**src/rtl/freq_det_multi_if.sv**
```systemverilog
// Result stream of freq_det_multi: one shared valid/ready port carrying the
// channel index, averaged period, peak-to-peak magnitude and status flags.
interface freq_det_multi_if #(
  parameter int unsigned NUM_CH   = 4,
  parameter int unsigned SAMPLE_W = 8,
  parameter int unsigned CNT_W    = 16
);
  localparam int unsigned CH_W = (NUM_CH > 1) ? $clog2(NUM_CH) : 1;

  logic                res_valid_o;
  logic                res_ready_i;
  logic [CH_W-1:0]     res_ch_o;
  logic [CNT_W-1:0]    res_period_o;
  logic [SAMPLE_W-1:0] res_mag_o;
  logic                res_timeout_o;
  logic                res_overrun_o;

  modport master (
    output res_valid_o, res_ch_o, res_period_o, res_mag_o, res_timeout_o, res_overrun_o,
    input  res_ready_i
  );

  modport slave (
    input  res_valid_o, res_ch_o, res_period_o, res_mag_o, res_timeout_o, res_overrun_o,
    output res_ready_i
  );
endinterface

```
**src/rtl/freq_det_multi.sv**
```systemverilog
// Multi-channel frequency/magnitude detector. Each channel measures the
// period of its sample stream averaged over 2^AVG_LOG2 rising edges, plus
// max-min magnitude over the window, and reports timeouts when no edge is
// seen for TIMEOUT cycles. Results park in a one-deep slot per channel and
// are forwarded through a round-robin arbiter onto one valid/ready port.
// Optional build macro FREQ_DET_HYST_EN: edges only count once the sample
// has climbed HYST LSBs above the trough since the last counted edge.
module freq_det_multi #(
  parameter int unsigned NUM_CH   = 4,
  parameter int unsigned SAMPLE_W = 8,
  parameter int unsigned CNT_W    = 16,
  parameter int unsigned AVG_LOG2 = 2,
  parameter int unsigned TIMEOUT  = 65535,
  parameter int unsigned HYST     = 4
) (
  input  logic                         clk,
  input  logic                         rst,
  input  logic [NUM_CH*SAMPLE_W-1:0]   sample_i,
  input  logic [NUM_CH-1:0]            enable_i,
  output logic [NUM_CH-1:0]            done_o,
  freq_det_multi_if.master             res
);
  localparam int unsigned CH_W  = (NUM_CH > 1) ? $clog2(NUM_CH) : 1;
  localparam int unsigned ACC_W = CNT_W + AVG_LOG2;
  localparam int unsigned NP_W  = AVG_LOG2 + 1;
  localparam logic [CNT_W-1:0] TO_LAST = CNT_W'(TIMEOUT - 1);
  localparam logic [NP_W-1:0]  NP_LAST = NP_W'((1 << AVG_LOG2) - 1);

  if (TIMEOUT == 0 || longint'(TIMEOUT) >= (longint'(1) << CNT_W) ||
      longint'(HYST) >= (longint'(1) << SAMPLE_W)) begin : g_param_check
    $error("freq_det_multi: TIMEOUT or HYST out of range");
  end

  typedef enum logic [1:0] {S_IDLE, S_SYNC, S_MEASURE} state_e;

  // Per-channel result strobes feeding the pending slots
  logic [NUM_CH-1:0]   new_vld;
  logic [NUM_CH-1:0]   new_to;
  logic [CNT_W-1:0]    new_period [NUM_CH];
  logic [SAMPLE_W-1:0] new_mag    [NUM_CH];

  for (genvar c = 0; c < NUM_CH; c++) begin : g_ch
    state_e              state_q, state_d;
    logic [SAMPLE_W-1:0] smp, prev_q;
    logic [CNT_W-1:0]    cnt_q, cnt_d;
    logic [ACC_W-1:0]    acc_q, acc_d, sum;
    logic [NP_W-1:0]     np_q, np_d;
    logic [SAMPLE_W-1:0] min_q, min_d, max_q, max_d, cur_min, cur_max;
    logic                edge_w;
    logic                rv, rto;
    logic [CNT_W-1:0]    rperiod;
    logic [SAMPLE_W-1:0] rmag;

    assign smp = sample_i[c*SAMPLE_W +: SAMPLE_W];

`ifdef FREQ_DET_HYST_EN
    logic [SAMPLE_W-1:0] trough_q, trough_d, thresh;
    logic [SAMPLE_W:0]   thresh_sum;

    assign thresh_sum = {1'b0, trough_q} + (SAMPLE_W+1)'(HYST);
    assign thresh     = thresh_sum[SAMPLE_W] ? '1 : thresh_sum[SAMPLE_W-1:0];
    assign edge_w     = (smp > prev_q) && (smp >= thresh);
    assign trough_d   = edge_w ? smp : ((smp < trough_q) ? smp : trough_q);

    // Trough tracker; all-ones after reset so the first sample seeds it
    always_ff @(posedge clk) begin
      if (rst) trough_q <= '1;
      else     trough_q <= trough_d;
    end
`else
    assign edge_w = smp > prev_q;
`endif

    // Channel FSM: sync to first edge, accumulate periods, emit results
    always_comb begin
      state_d = state_q;
      cnt_d   = cnt_q;
      acc_d   = acc_q;
      np_d    = np_q;
      min_d   = min_q;
      max_d   = max_q;
      rv      = 1'b0;
      rto     = 1'b0;
      rperiod = '0;
      rmag    = '0;
      cur_min = (smp < min_q) ? smp : min_q;
      cur_max = (smp > max_q) ? smp : max_q;
      sum     = acc_q + ACC_W'(cnt_q);
      if (!enable_i[c]) begin
        state_d = S_IDLE;
        cnt_d   = '0;
        acc_d   = '0;
        np_d    = '0;
      end else begin
        case (state_q)
          S_IDLE: state_d = S_SYNC;
          S_SYNC: begin
            if (edge_w) begin
              cnt_d   = CNT_W'(1);
              acc_d   = '0;
              np_d    = '0;
              min_d   = smp;
              max_d   = smp;
              state_d = S_MEASURE;
            end else if (cnt_q >= TO_LAST) begin
              rv    = 1'b1;
              rto   = 1'b1;
              cnt_d = '0;
            end else begin
              cnt_d = (cnt_q == '1) ? cnt_q : cnt_q + CNT_W'(1);
            end
          end
          S_MEASURE: begin
            min_d = cur_min;
            max_d = cur_max;
            if (edge_w) begin
              cnt_d = CNT_W'(1);
              if (np_q == NP_LAST) begin
                rv      = 1'b1;
                rperiod = CNT_W'(sum >> AVG_LOG2);
                rmag    = cur_max - cur_min;
                acc_d   = '0;
                np_d    = '0;
                min_d   = smp;
                max_d   = smp;
              end else begin
                acc_d = sum;
                np_d  = np_q + NP_W'(1);
              end
            end else if (cnt_q >= TO_LAST) begin
              rv      = 1'b1;
              rto     = 1'b1;
              rmag    = cur_max - cur_min;
              cnt_d   = '0;
              state_d = S_SYNC;
            end else begin
              cnt_d = cnt_q + CNT_W'(1);
            end
          end
          default: state_d = S_IDLE;
        endcase
      end
    end

    // Channel state registers
    always_ff @(posedge clk) begin
      if (rst) begin
        state_q <= S_IDLE;
        prev_q  <= '0;
        cnt_q   <= '0;
        acc_q   <= '0;
        np_q    <= '0;
        min_q   <= '0;
        max_q   <= '0;
      end else begin
        state_q <= state_d;
        prev_q  <= smp;
        cnt_q   <= cnt_d;
        acc_q   <= acc_d;
        np_q    <= np_d;
        min_q   <= min_d;
        max_q   <= max_d;
      end
    end

    assign new_vld[c]    = rv;
    assign new_to[c]     = rto;
    assign new_period[c] = rperiod;
    assign new_mag[c]    = rmag;
  end

  // Pending slots, output register and arbiter state
  logic [NUM_CH-1:0]   pend_vld_q, pend_to_q, pend_ovr_q, done_q, take;
  logic [CNT_W-1:0]    pend_period_q [NUM_CH];
  logic [SAMPLE_W-1:0] pend_mag_q    [NUM_CH];
  logic                out_vld_q, out_to_q, out_ovr_q, load, gnt_vld;
  logic [CH_W-1:0]     out_ch_q, rr_ptr_q, gnt_idx;
  logic [CNT_W-1:0]    out_period_q;
  logic [SAMPLE_W-1:0] out_mag_q;

  // Round-robin pick of the first pending slot starting at rr_ptr_q
  always_comb begin
    int unsigned j;
    j       = 0;
    gnt_vld = 1'b0;
    gnt_idx = '0;
    take    = '0;
    load    = !out_vld_q || res.res_ready_i;
    for (int unsigned i = 0; i < NUM_CH; i++) begin
      j = (32'(rr_ptr_q) + i) % NUM_CH;
      if (!gnt_vld && pend_vld_q[CH_W'(j)]) begin
        gnt_vld = 1'b1;
        gnt_idx = CH_W'(j);
      end
    end
    for (int unsigned i = 0; i < NUM_CH; i++) begin
      take[i] = load && gnt_vld && (gnt_idx == CH_W'(i));
    end
  end

  // Slot update: a new result always wins the slot; overrun only flags a
  // result that replaced one which was not leaving in the same cycle.
  always_ff @(posedge clk) begin
    if (rst) begin
      done_q     <= '0;
      pend_vld_q <= '0;
      pend_to_q  <= '0;
      pend_ovr_q <= '0;
      for (int unsigned i = 0; i < NUM_CH; i++) begin
        pend_period_q[i] <= '0;
        pend_mag_q[i]    <= '0;
      end
    end else begin
      done_q <= new_vld;
      for (int unsigned i = 0; i < NUM_CH; i++) begin
        if (new_vld[i]) begin
          pend_vld_q[i]    <= 1'b1;
          pend_to_q[i]     <= new_to[i];
          pend_ovr_q[i]    <= pend_vld_q[i] && !take[i];
          pend_period_q[i] <= new_period[i];
          pend_mag_q[i]    <= new_mag[i];
        end else if (take[i]) begin
          pend_vld_q[i] <= 1'b0;
        end
      end
    end
  end

  // Output register: reloads whenever empty or accepted, holds otherwise
  always_ff @(posedge clk) begin
    if (rst) begin
      out_vld_q    <= 1'b0;
      out_ch_q     <= '0;
      out_period_q <= '0;
      out_mag_q    <= '0;
      out_to_q     <= 1'b0;
      out_ovr_q    <= 1'b0;
      rr_ptr_q     <= '0;
    end else if (load) begin
      out_vld_q <= gnt_vld;
      if (gnt_vld) begin
        out_ch_q     <= gnt_idx;
        out_period_q <= pend_period_q[gnt_idx];
        out_mag_q    <= pend_mag_q[gnt_idx];
        out_to_q     <= pend_to_q[gnt_idx];
        out_ovr_q    <= pend_ovr_q[gnt_idx];
        rr_ptr_q     <= (gnt_idx == CH_W'(NUM_CH - 1)) ? '0 : gnt_idx + CH_W'(1);
      end
    end
  end

  assign done_o            = done_q;
  assign res.res_valid_o   = out_vld_q;
  assign res.res_ch_o      = out_ch_q;
  assign res.res_period_o  = out_period_q;
  assign res.res_mag_o     = out_mag_q;
  assign res.res_timeout_o = out_to_q;
  assign res.res_overrun_o = out_ovr_q;
endmodule

```
**src/flat_wrapper.sv**
```systemverilog
// flat-port wrapper written by rule: the top's interface ports become plain ports
module freq_det_multi_flat 
#(
  parameter int unsigned NUM_CH   = 4,
  parameter int unsigned SAMPLE_W = 8,
  parameter int unsigned CNT_W    = 16,
  parameter int unsigned AVG_LOG2 = 2,
  parameter int unsigned TIMEOUT  = 65535,
  parameter int unsigned HYST     = 4
)
  (clk, rst, sample_i, enable_i, done_o, res_res_valid_o, res_res_ch_o, res_res_period_o, res_res_mag_o, res_res_timeout_o, res_res_overrun_o, res_res_ready_i);
  freq_det_multi_if #(.NUM_CH(NUM_CH), .SAMPLE_W(SAMPLE_W), .CNT_W(CNT_W)) res_i ();
  input  logic clk;
  input  logic rst;
  input  logic [NUM_CH*SAMPLE_W-1:0] sample_i;
  input  logic [NUM_CH-1:0] enable_i;
  output logic [NUM_CH-1:0] done_o;
  output wire logic [$bits(res_i.res_valid_o)-1:0] res_res_valid_o;
  output wire logic [$bits(res_i.res_ch_o)-1:0] res_res_ch_o;
  output wire logic [$bits(res_i.res_period_o)-1:0] res_res_period_o;
  output wire logic [$bits(res_i.res_mag_o)-1:0] res_res_mag_o;
  output wire logic [$bits(res_i.res_timeout_o)-1:0] res_res_timeout_o;
  output wire logic [$bits(res_i.res_overrun_o)-1:0] res_res_overrun_o;
  input wire logic [$bits(res_i.res_ready_i)-1:0] res_res_ready_i;
  assign res_res_valid_o = res_i.res_valid_o;
  assign res_res_ch_o = res_i.res_ch_o;
  assign res_res_period_o = res_i.res_period_o;
  assign res_res_mag_o = res_i.res_mag_o;
  assign res_res_timeout_o = res_i.res_timeout_o;
  assign res_res_overrun_o = res_i.res_overrun_o;
  assign res_i.res_ready_i = res_res_ready_i;
  freq_det_multi #(.NUM_CH(NUM_CH), .SAMPLE_W(SAMPLE_W), .CNT_W(CNT_W), .AVG_LOG2(AVG_LOG2), .TIMEOUT(TIMEOUT), .HYST(HYST)) u_core (.clk(clk), .rst(rst), .sample_i(sample_i), .enable_i(enable_i), .done_o(done_o), .res(res_i));
endmodule
```
**config.mk**
```make
export PLATFORM = ihp-sg13g2
export DESIGN_NAME = freq_det_multi_flat
export DESIGN_NICKNAME = d
export VERILOG_FILES = /design/src/rtl/freq_det_multi_if.sv /design/src/rtl/freq_det_multi.sv /design/src/flat_wrapper.sv
export SDC_FILE = /design/constraint.sdc
export NUM_CORES = 1
export LEC_CHECK = 0
export BUFFER_PORTS_ARGS = -buffer_cell sg13g2_buf_2
export CORE_ASPECT_RATIO = 0.6
export CORE_MARGIN = 20
export CORE_UTILIZATION = 25
export CTS_CLUSTER_DIAMETER = 200
export DETAILED_ROUTE_END_ITERATION = 10
export PLACE_DENSITY_LB_ADDON = 0.15
export REMOVE_ABC_BUFFERS = 1
export SLEW_MARGIN = 20
export SYNTH_ARGS = -nofsm -noshare
export SYNTH_HDL_FRONTEND = slang
export SYNTH_SLANG_ARGS = --single-unit
export TNS_END_PERCENT = 100
```
**constraint.sdc**
```tcl
create_clock -name clk -period 3.42 [get_ports clk]
set_clock_uncertainty 0.15 [all_clocks]
set_input_delay 0.342 -clock clk [delete_from_list [all_inputs] [get_ports clk]]
set_output_delay 0.342 -clock clk [all_outputs]
set_load 0.02 [all_outputs]
```
==> impl_metrics.py, run 1 <==
metrics = {
    "clock_tree": {
        "cts_root_buf": "buf_16",
        "cts_tree": "built",
        "path_clk_slew_ns": 0.03,
        "htree_levels": 3,
        "clockBufferDepth": 3,
        "numCtsBuffers": 59,
        "cts_setup_buffers": 0,
        "insertion_delay_ns": 0.31,
        "clock_sinks": 395,
    },
    "run_status": {
        "outcome": "finished clean",
    },
    "place": {
        "place_ws_ns": 0.180,
        "place_hpwl_um": 85200,
        "dp.cells": 3685,
        "port_buffers": 71,
        "gp_congestion": 0.460,
        "placed_area_mm2": 0.0496,
    },
    "layout": {
        "multi_input_area_mm2": 0.0241,
        "finalNetCount": 3788,
        "diodes": 0,
        "stdcell_count": 3754,
        "fill_cells": 13165,
        "final_area_mm2": 0.0527,
        "drive_gt1_share_pct": 5.01,
        "area.growth.synth_to_final_pct": 8.94,
        "ff_latch_area_mm2": 0.0194,
    },
    "setup_path": {
        "critPathMaxStageDelay_ns": 0.35,
        "crit_chain": "dlygate4sd3_1 -> buf_2 -> nor2b_1 -> o21ai_1 -> a221oi_1 -> a21o_1 -> a221oi_1 -> nor3_1 -> nand3_1 -> nor2_2 -> a221oi_1 -> o21ai_1 -> a221oi_1 -> nor4_2 -> o21ai_1 -> a221oi_1 -> a21o_1",
        "worst_path_most_repeated_cell": "a221oi_1",
        "worst-setup-path-type": "input pin to register",
        "end_kind": "register",
        "cp-start-kind": "input pin",
        "critPathSlowestCell": "dlygate4sd3_1",
        "crit_required_ns": 3.46,
        "crit_path_max_fanout": 7,
        "arrival_ns": 3.24,
    },
    "floorplan": {
        "rows": 89,
        "io_pins": 72,
        "tap-cell-count": 0,
        "core_area_mm2": 0.191,
        "start_util_pct": 25.3,
        "die_height_um": 381,
        "fp.dieW_um": 608,
        "dieArea_mm2": 0.231,
    },
    "sta": {
        "setup_violations": 0,
        "final-hold-violation-count": 0,
        "min_period_ns": 3.20,
        "final.period_utilization_pct": 93.5,
        "drv_fanout": 0,
        "worst_slack_ns": 0.221,
        "maxSlewHeadroom_pct": 74.6,
        "rsz0062_at_grt": "false",
        "fin_tns_setup_ns": 0,
        "fmax_mhz": 313,
        "final-max-slew-violation-count": 0,
        "timing_worst_slew_pin_value_ns": 0.636,
    },
    "grt": {
        "grt_pass1_wl_um": 160000,
        "antenna_found_initial": 0,
        "first_global_vias": 23511,
        "grt_overflow": 0,
        "grt_max_degree": 9,
        "gr-usage-all-layers_pct": 5.89,
    },
    "pwr": {
        "sw_frac_of_total_pct": 17.6,
        "report.power.total_mw": 11.4,
        "power_frac_comb_pct": 5.8,
        "powerDensity_mw_per_mm2": 216,
        "pwr-share-seq_pct": 56.0,
        "p_int_mw": 9.35,
        "vdd_drop_max_v": 0.0152,
        "power_switching_mw": 2.01,
        "clock_power_share_pct": 38.2,
        "leakage_nw": 8790,
    },
    "route": {
        "metal2Wirelength_um": 45100,
        "num_vias": 21935,
        "routed_via_density": 5.84,
        "detail-route-antenna-nets": 0,
        "wl_per_cell_um": 28.3,
        "wl_metal4_um": 477,
        "wl_metal3_um": 60800,
        "drt_iter0_markers": 790,
        "post-route-drc-count": 0,
        "drt-total-wl_um": 106000,
        "firstDrtPassIters": 5,
        "highest_layer": "Metal5",
    },
    "logic_synthesis": {
        "yosys-top-cells-count": "nor2_1, dfrbpq_1, nand2_1, buf_1, o21ai_1",
        "synthFlopType": "dfrbpq_1",
        "synth.largest_area_cell": "dfrbpq_1",
        "syn_area_mm2": 0.0484,
        "synth-seq-cells": 395,
        "syn_inst": 3420,
        "yosysTopAreaCellShare_pct": 40.0,
        "synth.top_cells.by_area": "dfrbpq_1, nor2_1, nand2_1",
        "seq_area_frac_synth_pct": 40.0,
        "yosys_warnings": 1,
        "avgSynthCellArea_um2": 14.1,
        "ys_types": 43,
        "yosysMostFrequentCell": "nor2_1",
    },
    "hold_path": {
        "hp-class": "input pin to register",
    },
    "job": {
        "maxCapViolCount": 0,
    },
}
what timing repair did:
item                                   4_1_cts  5_1_grt
gates resized for setup                      0        0
hold buffers                                 3        0
endpoints found under the hold margin        4        0
worst paths after layout:
| check | startpoint | end | slack, ns | cells past startpoint |
|---|---|---|---|---|
| setup / recovery | sample_i[16] | u_core.pend_mag_q[2][7] | 0.22 | 17 |
| hold / removal | sample_i[2] | u_core.g_ch[0].prev_q[2] | 0.10 | 3 |
| setup reg to reg | u_core.g_ch[2].min_q[2] | u_core.pend_mag_q[2][7] | 0.35 | 15 |
| hold reg to reg | u_core.g_ch[1].np_q[2] | u_core.g_ch[1].np_q[2] | 0.12 | 2 |
placed cells by master (no fill, tap or decap), types with 5 or more instances in the layout:
| cell type | count |
|---|---|
| nor2_1 | 411 |
| dfrbpq_1 | 395 |
| tiehi | 395 |
| nand2_1 | 371 |
| o21ai_1 | 293 |
| a21oi_1 | 273 |
| buf_1 | 207 |
| inv_1 | 182 |
| xnor2_1 | 138 |
| nand2b_1 | 116 |
| a22oi_1 | 107 |
| a21o_1 | 84 |
| a221oi_1 | 82 |
| buf_2 | 82 |
| xor2_1 | 81 |
| nor3_1 | 75 |
| nor2b_1 | 74 |
| buf_16 | 66 |
| nand3_1 | 51 |
| and2_1 | 47 |
| nand4_1 | 30 |
| or2_1 | 30 |
| mux4_1 | 26 |
| mux2_1 | 25 |
| nor4_1 | 21 |
| nand3b_1 | 16 |
| and3_1 | 13 |
| or3_1 | 10 |
| nor2b_2 | 7 |
| or4_1 | 6 |
| a21oi_2 | 6 |
| nor2_2 | 5 |
metal layers:
layer | GRT usage [%] | vias to the layer above
Metal1 | - | 11950
Metal3 | 12.6 | 99
Metal2 | 10.7 | 9884
Metal5 | 0 | -
Metal4 | 0 | 2
cell families after synthesis:
kind of cell    Yosys count  synth area share [%]
compound gates          845                  17.9
xor+xnor                219                  6.57
buf+inv                 608                  10.2
flops                   395                  40.0
mux                      51                  2.99
other cells               1                0.0150
simple gates           1301                  22.3
state kept, by name, summed over array words and instances, names as in the netlist, 2 cells and up:
name	flops
u_core.pend_vld_q	4
u_core.pend_period_q	64
u_core.res.res_period_o	16
u_core.pend_ovr_q	4
u_core.g_ch.cnt_q	64
u_core.done_o	4
u_core.g_ch.max_q	32
u_core.g_ch.prev_q	32
u_core.rr_ptr_q	2
u_core.pend_to_q	4
u_core.res.res_ch_o	2
u_core.g_ch.np_q	12
u_core.res.res_mag_o	8
u_core.g_ch.state_q	8
u_core.g_ch.min_q	32
u_core.g_ch.acc_q	72
u_core.pend_mag_q	32
critical path: cells and delay by family:
kind / cells / cell delay, ns
AOI/OAI and AO/OA: 10 / 1.55
and+or+nand+nor: 5 / 0.89
buffers and inverters: 2 / 0.45
cell type report:
type                    instances  area share, %
clock buffers                  66           5.68
inverters                     186           1.94
multi-input cells            2416           45.7
flip-flops and latches        395           36.7
tie cells                     395           5.44
repair buffers                296           4.52
metrics by stage:
step,util (%),hold slack [ns]
2_1_floorplan,-,0.0995
3_3_place_gp,26.0,0.117
3_5_place_dp,26.0,0.118
4_1_cts,27.6,0.0232
5_1_grt,27.6,0.0439
6_report,27.6,0.103
power by group through the flow:
| stage | clock network, mW | registers [mW] | logic [mW] |
|---|---|---|---|
| 6_report | 4.34 | 6.36 | 0.664 |
| 4_1_cts | 4.44 | 6.36 | 0.664 |
| 5_1_grt | 4.63 | 6.37 | 0.753 |
| 3_3_place_gp | 0 | 6.42 | 0.667 |
| 2_1_floorplan | 0 | 6.40 | 0.416 |
| 3_5_place_dp | 0 | 6.42 | 0.659 |
Power figures use the tool's default switching activity.
==> inputs of run 2 (changes only) <==
==> constraint.sdc (replaced) <==
create_clock -name clk -period 3.3 [get_ports clk]
set_clock_uncertainty 0.15 [all_clocks]
set_input_delay 0.33 -clock clk [delete_from_list [all_inputs] [get_ports clk]]
set_output_delay 0.33 -clock clk [all_outputs]
set_load 0.02 [all_outputs]
==> run 2 against run 1 <==
Against the previous run:
- combinational power rose by 4.5%
- routed wire length rose by 1.3%
- non-clock buffer count rose by 11
- final cell count rose by 0.29%
- sequential share of layout area barely moved
- sequential power rose by 3.8%
- via count rose by 1.2%
- utilization barely moved
- critical path type is now register to register
- design area barely moved
- worst hold slack got worse by 0.019 ns
==> impl_metrics.py, run 2 (same netlist as run 1, synthesis figures left out) <==
metrics = {
    "setup_path": {
        "end_kind": "register",
        "arrival_ns": 3.14,
        "cp-start-kind": "register",
        "critPathSlowestCell": "a221oi_1",
        "critPathMaxStageDelay_ns": 0.33,
        "crit_required_ns": 3.34,
        "cp_num_buf_inv": 1,
        "path_delay_family": "compound AO/OA/AOI/OAI gates",
        "crit_path_max_fanout": 8,
        "crit_chain": "nor2b_2 -> a21o_1 -> nand3_1 -> a221oi_1 -> nor2_2 -> or3_2 -> nand3_1 -> nor4_1 -> nor4_2 -> o21ai_1 -> buf_2 -> a221oi_1 -> o21ai_1 -> o21ai_1 -> a221oi_1 -> a21o_1",
        "worst-setup-path-type": "register to register",
    },
    "floorplan": {
        "die_height_um": 381,
        "dieArea_mm2": 0.231,
        "io_pins": 72,
        "fp.dieW_um": 608,
        "rows": 89,
        "core_area_mm2": 0.191,
        "tap-cell-count": 0,
        "start_util_pct": 25.3,
    },
    "route": {
        "drt_iter0_markers": 855,
        "detail-route-antenna-nets": 0,
        "num_vias": 22197,
        "routed_via_density": 5.90,
        "drt-total-wl_um": 108000,
        "post-route-drc-count": 0,
        "firstDrtPassIters": 4,
        "wl_per_cell_um": 28.6,
    },
    "layout": {
        "drive_gt1_share_pct": 4.94,
        "fill_cells": 13145,
        "layout_common_cells": "nor2_1, dfrbpq_1, tiehi",
        "top_register": "u_core.g_ch.acc_q",
        "multi_input_area_mm2": 0.0241,
        "reg_top3": "u_core.g_ch.acc_q (72), u_core.g_ch.cnt_q (64), u_core.pend_period_q (64)",
        "area.growth.synth_to_final_pct": 9.03,
        "finalNetCount": 3799,
        "largest_reg_flops": 72,
        "ff_latch_area_mm2": 0.0194,
        "final_area_mm2": 0.0527,
        "layout_commonest_cell": "nor2_1",
        "diodes": 0,
    },
    "grt": {
        "grt_pass1_wl_um": 164000,
        "grt_max_degree": 9,
        "gr-usage-all-layers_pct": 6.00,
        "grt_overflow": 0,
        "first_global_vias": 23913,
        "antenna_found_initial": 0,
    },
    "place": {
        "place_ws_ns": 0.0880,
        "gp_congestion": 0.462,
        "placed_area_mm2": 0.0497,
        "place_hpwl_um": 86000,
        "port_buffers": 71,
    },
    "clock_tree": {
        "htree_levels": 3,
        "cts_tree": "built",
        "clock_sinks": 395,
        "clockBufferDepth": 3,
        "numCtsBuffers": 59,
        "path_clk_slew_ns": 0.03,
        "cts_root_buf": "buf_16",
        "insertion_delay_ns": 0.31,
    },
    "sta": {
        "final.period_utilization_pct": 93.7,
        "final-hold-violation-count": 0,
        "maxSlewHeadroom_pct": 77.9,
        "final-max-slew-violation-count": 0,
        "min_period_ns": 3.09,
        "drv_fanout": 0,
        "worst_slack_ns": 0.207,
        "timing_worst_slew_pin_value_ns": 0.553,
        "timing.hold.ws_ns": 0.0837,
        "fmax_mhz": 323,
        "setup_violations": 0,
        "rsz0062_at_grt": "true",
    },
    "pwr": {
        "leakage_nw": 8790,
        "powerDensity_mw_per_mm2": 224,
        "report.power.total_mw": 11.8,
        "vdd_drop_max_v": 0.00475,
    },
    "run_status": {
        "outcome": "finished clean",
    },
    "job": {
        "maxCapViolCount": 0,
    },
    "hold_path": {
        "hp-class": "input pin to register",
    },
}
==> run 2: area by class of cell <==
cell class,count,share of cell area (%)
multi-input cells,2416,45.7
flip-flops and latches,395,36.7
clock buffers,66,5.68
tie cells,395,5.44
repair buffers,307,4.58
inverters,186,1.94
==> run 2: metrics by stage <==
step	cells	utilization (%)	setup TNS, ns
6_report	3765	27.6	0
5_1_grt	3765	27.6	-0.0232
4_1_cts	3759	27.6	0
3_5_place_dp	3691	26.0	0
3_3_place_gp	3691	26.0	0
2_1_floorplan	3392	-	0
==> run 2: what timing repair did <==
action / in CTS / in global routing
setup buffers: 0 / 6
endpoints found under the hold margin: 3 / 0
resized for setup: 0 / 1
hold buffers: 2 / 0
setup endpoints to repair: 0 / 3
==> run 2: path summary, 6_finish.rpt <==
kind / from / to / slack [ns] / depth (start not counted)
worst max-delay path: u_core.g_ch[2].min_q[2] / u_core.pend_mag_q[2][7] / 0.21 / 16
worst min-delay path: sample_i[25] / u_core.g_ch[3].min_q[1] / 0.08 / 3
worst max register to register: u_core.g_ch[2].min_q[2] / u_core.pend_mag_q[2][7] / 0.21 / 16
worst min register to register: u_core.g_ch[1].np_q[2] / u_core.g_ch[1].np_q[2] / 0.12 / 2
==> run 2: power by group <==
part           internal [mW]  switching (mW)
sequential              6.56          0.0399
combinational          0.235           0.459
clock                   2.90            1.60
==> run 2: layer usage <==
layer | part of all wire (%) | global-route usage [%] | wire, um | vias up
Metal4 | 0.52 | 0 | 559 | 9
Metal1 | - | - | - | 11967
Metal2 | 42 | 10.8 | 45300 | 10077
Metal5 | 0.035 | 0 | 38 | -
Metal3 | 57 | 12.8 | 61900 | 144
==> run 2: worst min-delay path, stage by stage <==
cell and delay [ns]:
buf_2 0.08, nand2_1 0.04, a21oi_1 0.05
==> inputs of run 3 (changes only) <==
--- a/config.mk
+++ b/config.mk
@@ -12,6 +12,7 @@
 export CTS_CLUSTER_DIAMETER = 200
 export DETAILED_ROUTE_END_ITERATION = 10
 export PLACE_DENSITY_LB_ADDON = 0.15
+export RECOVER_POWER = 25
 export REMOVE_ABC_BUFFERS = 1
 export SLEW_MARGIN = 20
 export SYNTH_ARGS = -nofsm -noshare
==> run 3 against run 2 <==
Against the previous run:
- fmax is 0.91% lower
- critical endpoint is now u_core.pend_mag_q[1][7]
- flip-flop and latch count unchanged
- clock power about the same
- register-to-register slack hardly changed
- utilization about the same
- clock-buffer cell count stayed put
- power about the same
- design area fell by 0.12%
- first-iteration DRC count shrank 3.3%
- routed wire length barely moved
- worst hold slack worse by 0.0019 ns
- critical path depth rose by 2
==> impl_metrics.py, run 3 (same netlist as run 1, synthesis figures left out) <==
metrics = {
    "run_status": {
        "outcome": "finished clean",
    },
    "sta": {
        "final-hold-violation-count": 0,
        "min_period_ns": 3.12,
        "timing.hold.ws_ns": 0.0818,
        "drv_fanout": 0,
        "setup_violations": 0,
        "fmax_mhz": 320,
        "timing_worst_slew_pin_value_ns": 0.544,
        "final-max-slew-violation-count": 0,
        "rsz0062_at_grt": "true",
        "maxSlewHeadroom_pct": 78.3,
        "final.period_utilization_pct": 94.6,
    },
    "hold_path": {
        "worstHoldEndpoint": "u_core.g_ch[3].min_q[1]",
        "hold_depth": 3,
        "worstHoldStart": "sample_i[25]",
        "hp-class": "input pin to register",
    },
    "route": {
        "drt_iter0_markers": 827,
        "post-route-drc-count": 0,
        "wl_per_cell_um": 28.7,
        "detail-route-antenna-nets": 0,
        "firstDrtPassIters": 4,
        "wl_metal3_um": 61900,
        "metal2Wirelength_um": 45600,
        "drt-total-wl_um": 108000,
        "num_vias": 22161,
        "wl_metal4_um": 385,
        "routed_via_density": 5.89,
    },
    "layout": {
        "top_register": "u_core.g_ch.acc_q",
        "final_core_util_pct": 27.6,
        "drive_gt1_share_pct": 4.01,
        "layout_commonest_cell": "nor2_1",
        "diodes": 0,
        "area.growth.synth_to_final_pct": 8.89,
        "largest_reg_flops": 72,
        "stdcell_count": 3765,
        "finalNetCount": 3799,
        "reg_top3": "u_core.g_ch.acc_q (72), u_core.g_ch.cnt_q (64), u_core.pend_period_q (64)",
        "layout_common_cells": "nor2_1, dfrbpq_1, tiehi",
    },
    "grt": {
        "first_global_vias": 23913,
        "grt_max_degree": 9,
        "grt_overflow": 0,
        "antenna_found_initial": 0,
        "gr-usage-all-layers_pct": 6.00,
        "grt_pass1_wl_um": 164000,
    },
    "pwr": {
        "power_switching_mw": 2.11,
        "power_frac_comb_pct": 5.9,
        "p_int_mw": 9.69,
        "pwr-share-seq_pct": 55.8,
        "sw_frac_of_total_pct": 17.8,
        "leakage_nw": 8790,
        "vdd_drop_max_v": 0.00475,
        "clock_power_share_pct": 38.3,
        "report.power.total_mw": 11.8,
        "powerDensity_mw_per_mm2": 224,
    },
    "place": {
        "gp_congestion": 0.462,
        "port_buffers": 71,
        "dp.cells": 3691,
        "place_hpwl_um": 86000,
    },
    "clock_tree": {
        "insertion_delay_ns": 0.31,
        "clock_sinks": 395,
        "numCtsBuffers": 59,
        "htree_levels": 3,
        "cts_root_buf": "buf_16",
        "path_clk_slew_ns": 0.03,
        "cts_tree": "built",
        "clockBufferDepth": 3,
    },
    "floorplan": {
        "io_pins": 72,
        "start_util_pct": 25.3,
        "fp.dieW_um": 608,
        "tap-cell-count": 0,
        "rows": 89,
        "core_area_mm2": 0.191,
        "dieArea_mm2": 0.231,
        "die_height_um": 381,
    },
    "setup_path": {
        "crit_required_ns": 3.33,
        "arrival_ns": 3.15,
        "crit_path_max_fanout": 8,
        "worst-setup-path-type": "input pin to register",
        "r2r-end": "u_core.pend_mag_q[2][7]",
        "ff2ff_setup_slack_ns": 0.20,
        "r2r_start": "u_core.g_ch[2].max_q[3]",
        "cp-start-kind": "input pin",
        "reg2reg_depth": 16,
        "end_kind": "register",
    },
    "job": {
        "maxCapViolCount": 0,
    },
}
## run 3: cell types whose count changed in the layout (fill, tap and decap cells not counted)
cell	previous run	this run
buf_1	222	257
buf_2	81	46
## run 3: worst max-delay path, stage by stage
cell	delay [ns]
dlygate4sd3_1	0.34
buf_1	0.14
buf_1	0.18
nor2b_1	0.13
a221oi_1	0.05
or2_1	0.13
a221oi_1	0.17
or2_1	0.23
mux2_1	0.22
o21ai_1	0.10
nand4_1	0.21
o21ai_1	0.08
and3_1	0.18
a21o_1	0.17
a21oi_1	0.15
nor2b_1	0.11
o21ai_1	0.13
o21ai_1	0.09
## run 3: area by class of cell
class	count	area [um^2]
Fill cell	13152	138000
Multi-Input combinational cell	2416	24100
Tie cell	395	2870
Inverter	186	1020
Sequential cell	395	19400
Clock buffer	66	2990
Timing Repair Buffer	307	2350
## run 3: routing by layer
metal	track usage, %	share of wire [%]
Metal5	0	0
Metal4	0	0.36
Metal3	12.8	57
Metal2	10.8	42
## run 3: worst max path at each step
stage                                  startpoint                 endpoint  slack (ns)  cells after the start
after floorplan                      sample_i[20]  u_core.pend_mag_q[2][7]        0.20                     15
after global placement               sample_i[17]  u_core.pend_mag_q[2][7]        0.16                     17
after detailed placement             sample_i[21]  u_core.pend_mag_q[2][7]        0.09                     16
after CTS                 u_core.g_ch[2].min_q[2]  u_core.pend_mag_q[2][7]        0.19                     15
after global routing      u_core.g_ch[2].min_q[2]  u_core.pend_mag_q[2][7]       -0.02                     16
final                                 sample_i[9]  u_core.pend_mag_q[1][7]        0.18                     18
## run 3: through the flow
stage | setup TNS (ns) | area [um^2] | setup slack [ns]
6_report | 0 | 52700 | 0.179
5_1_grt | -0.0408 | 52700 | -0.0232
3_5_place_dp | 0 | 49700 | 0.0880
2_1_floorplan | 0 | 47300 | 0.198
3_3_place_gp | 0 | 49700 | 0.160
4_1_cts | 0 | 52700 | 0.187
## run 3: repair_timing
| action | CTS | global route |
|---|---|---|
| setup buffers | 0 | 6 |
| endpoints found under the hold margin | 3 | 0 |
| setup endpoints to repair | 0 | 3 |
| hold buffers | 2 | 0 |
| resized for setup | 0 | 1 |
## run 3: power groups by stage
stage               registers, mW  logic [mW]  clock network (mW)
finish                       6.60       0.693                4.52
global placement             6.65       0.695                   0
global route                 6.60       0.789                4.80
detailed placement           6.65       0.687                   0
CTS                          6.59       0.691                4.61
floorplan                    6.64       0.432                   0
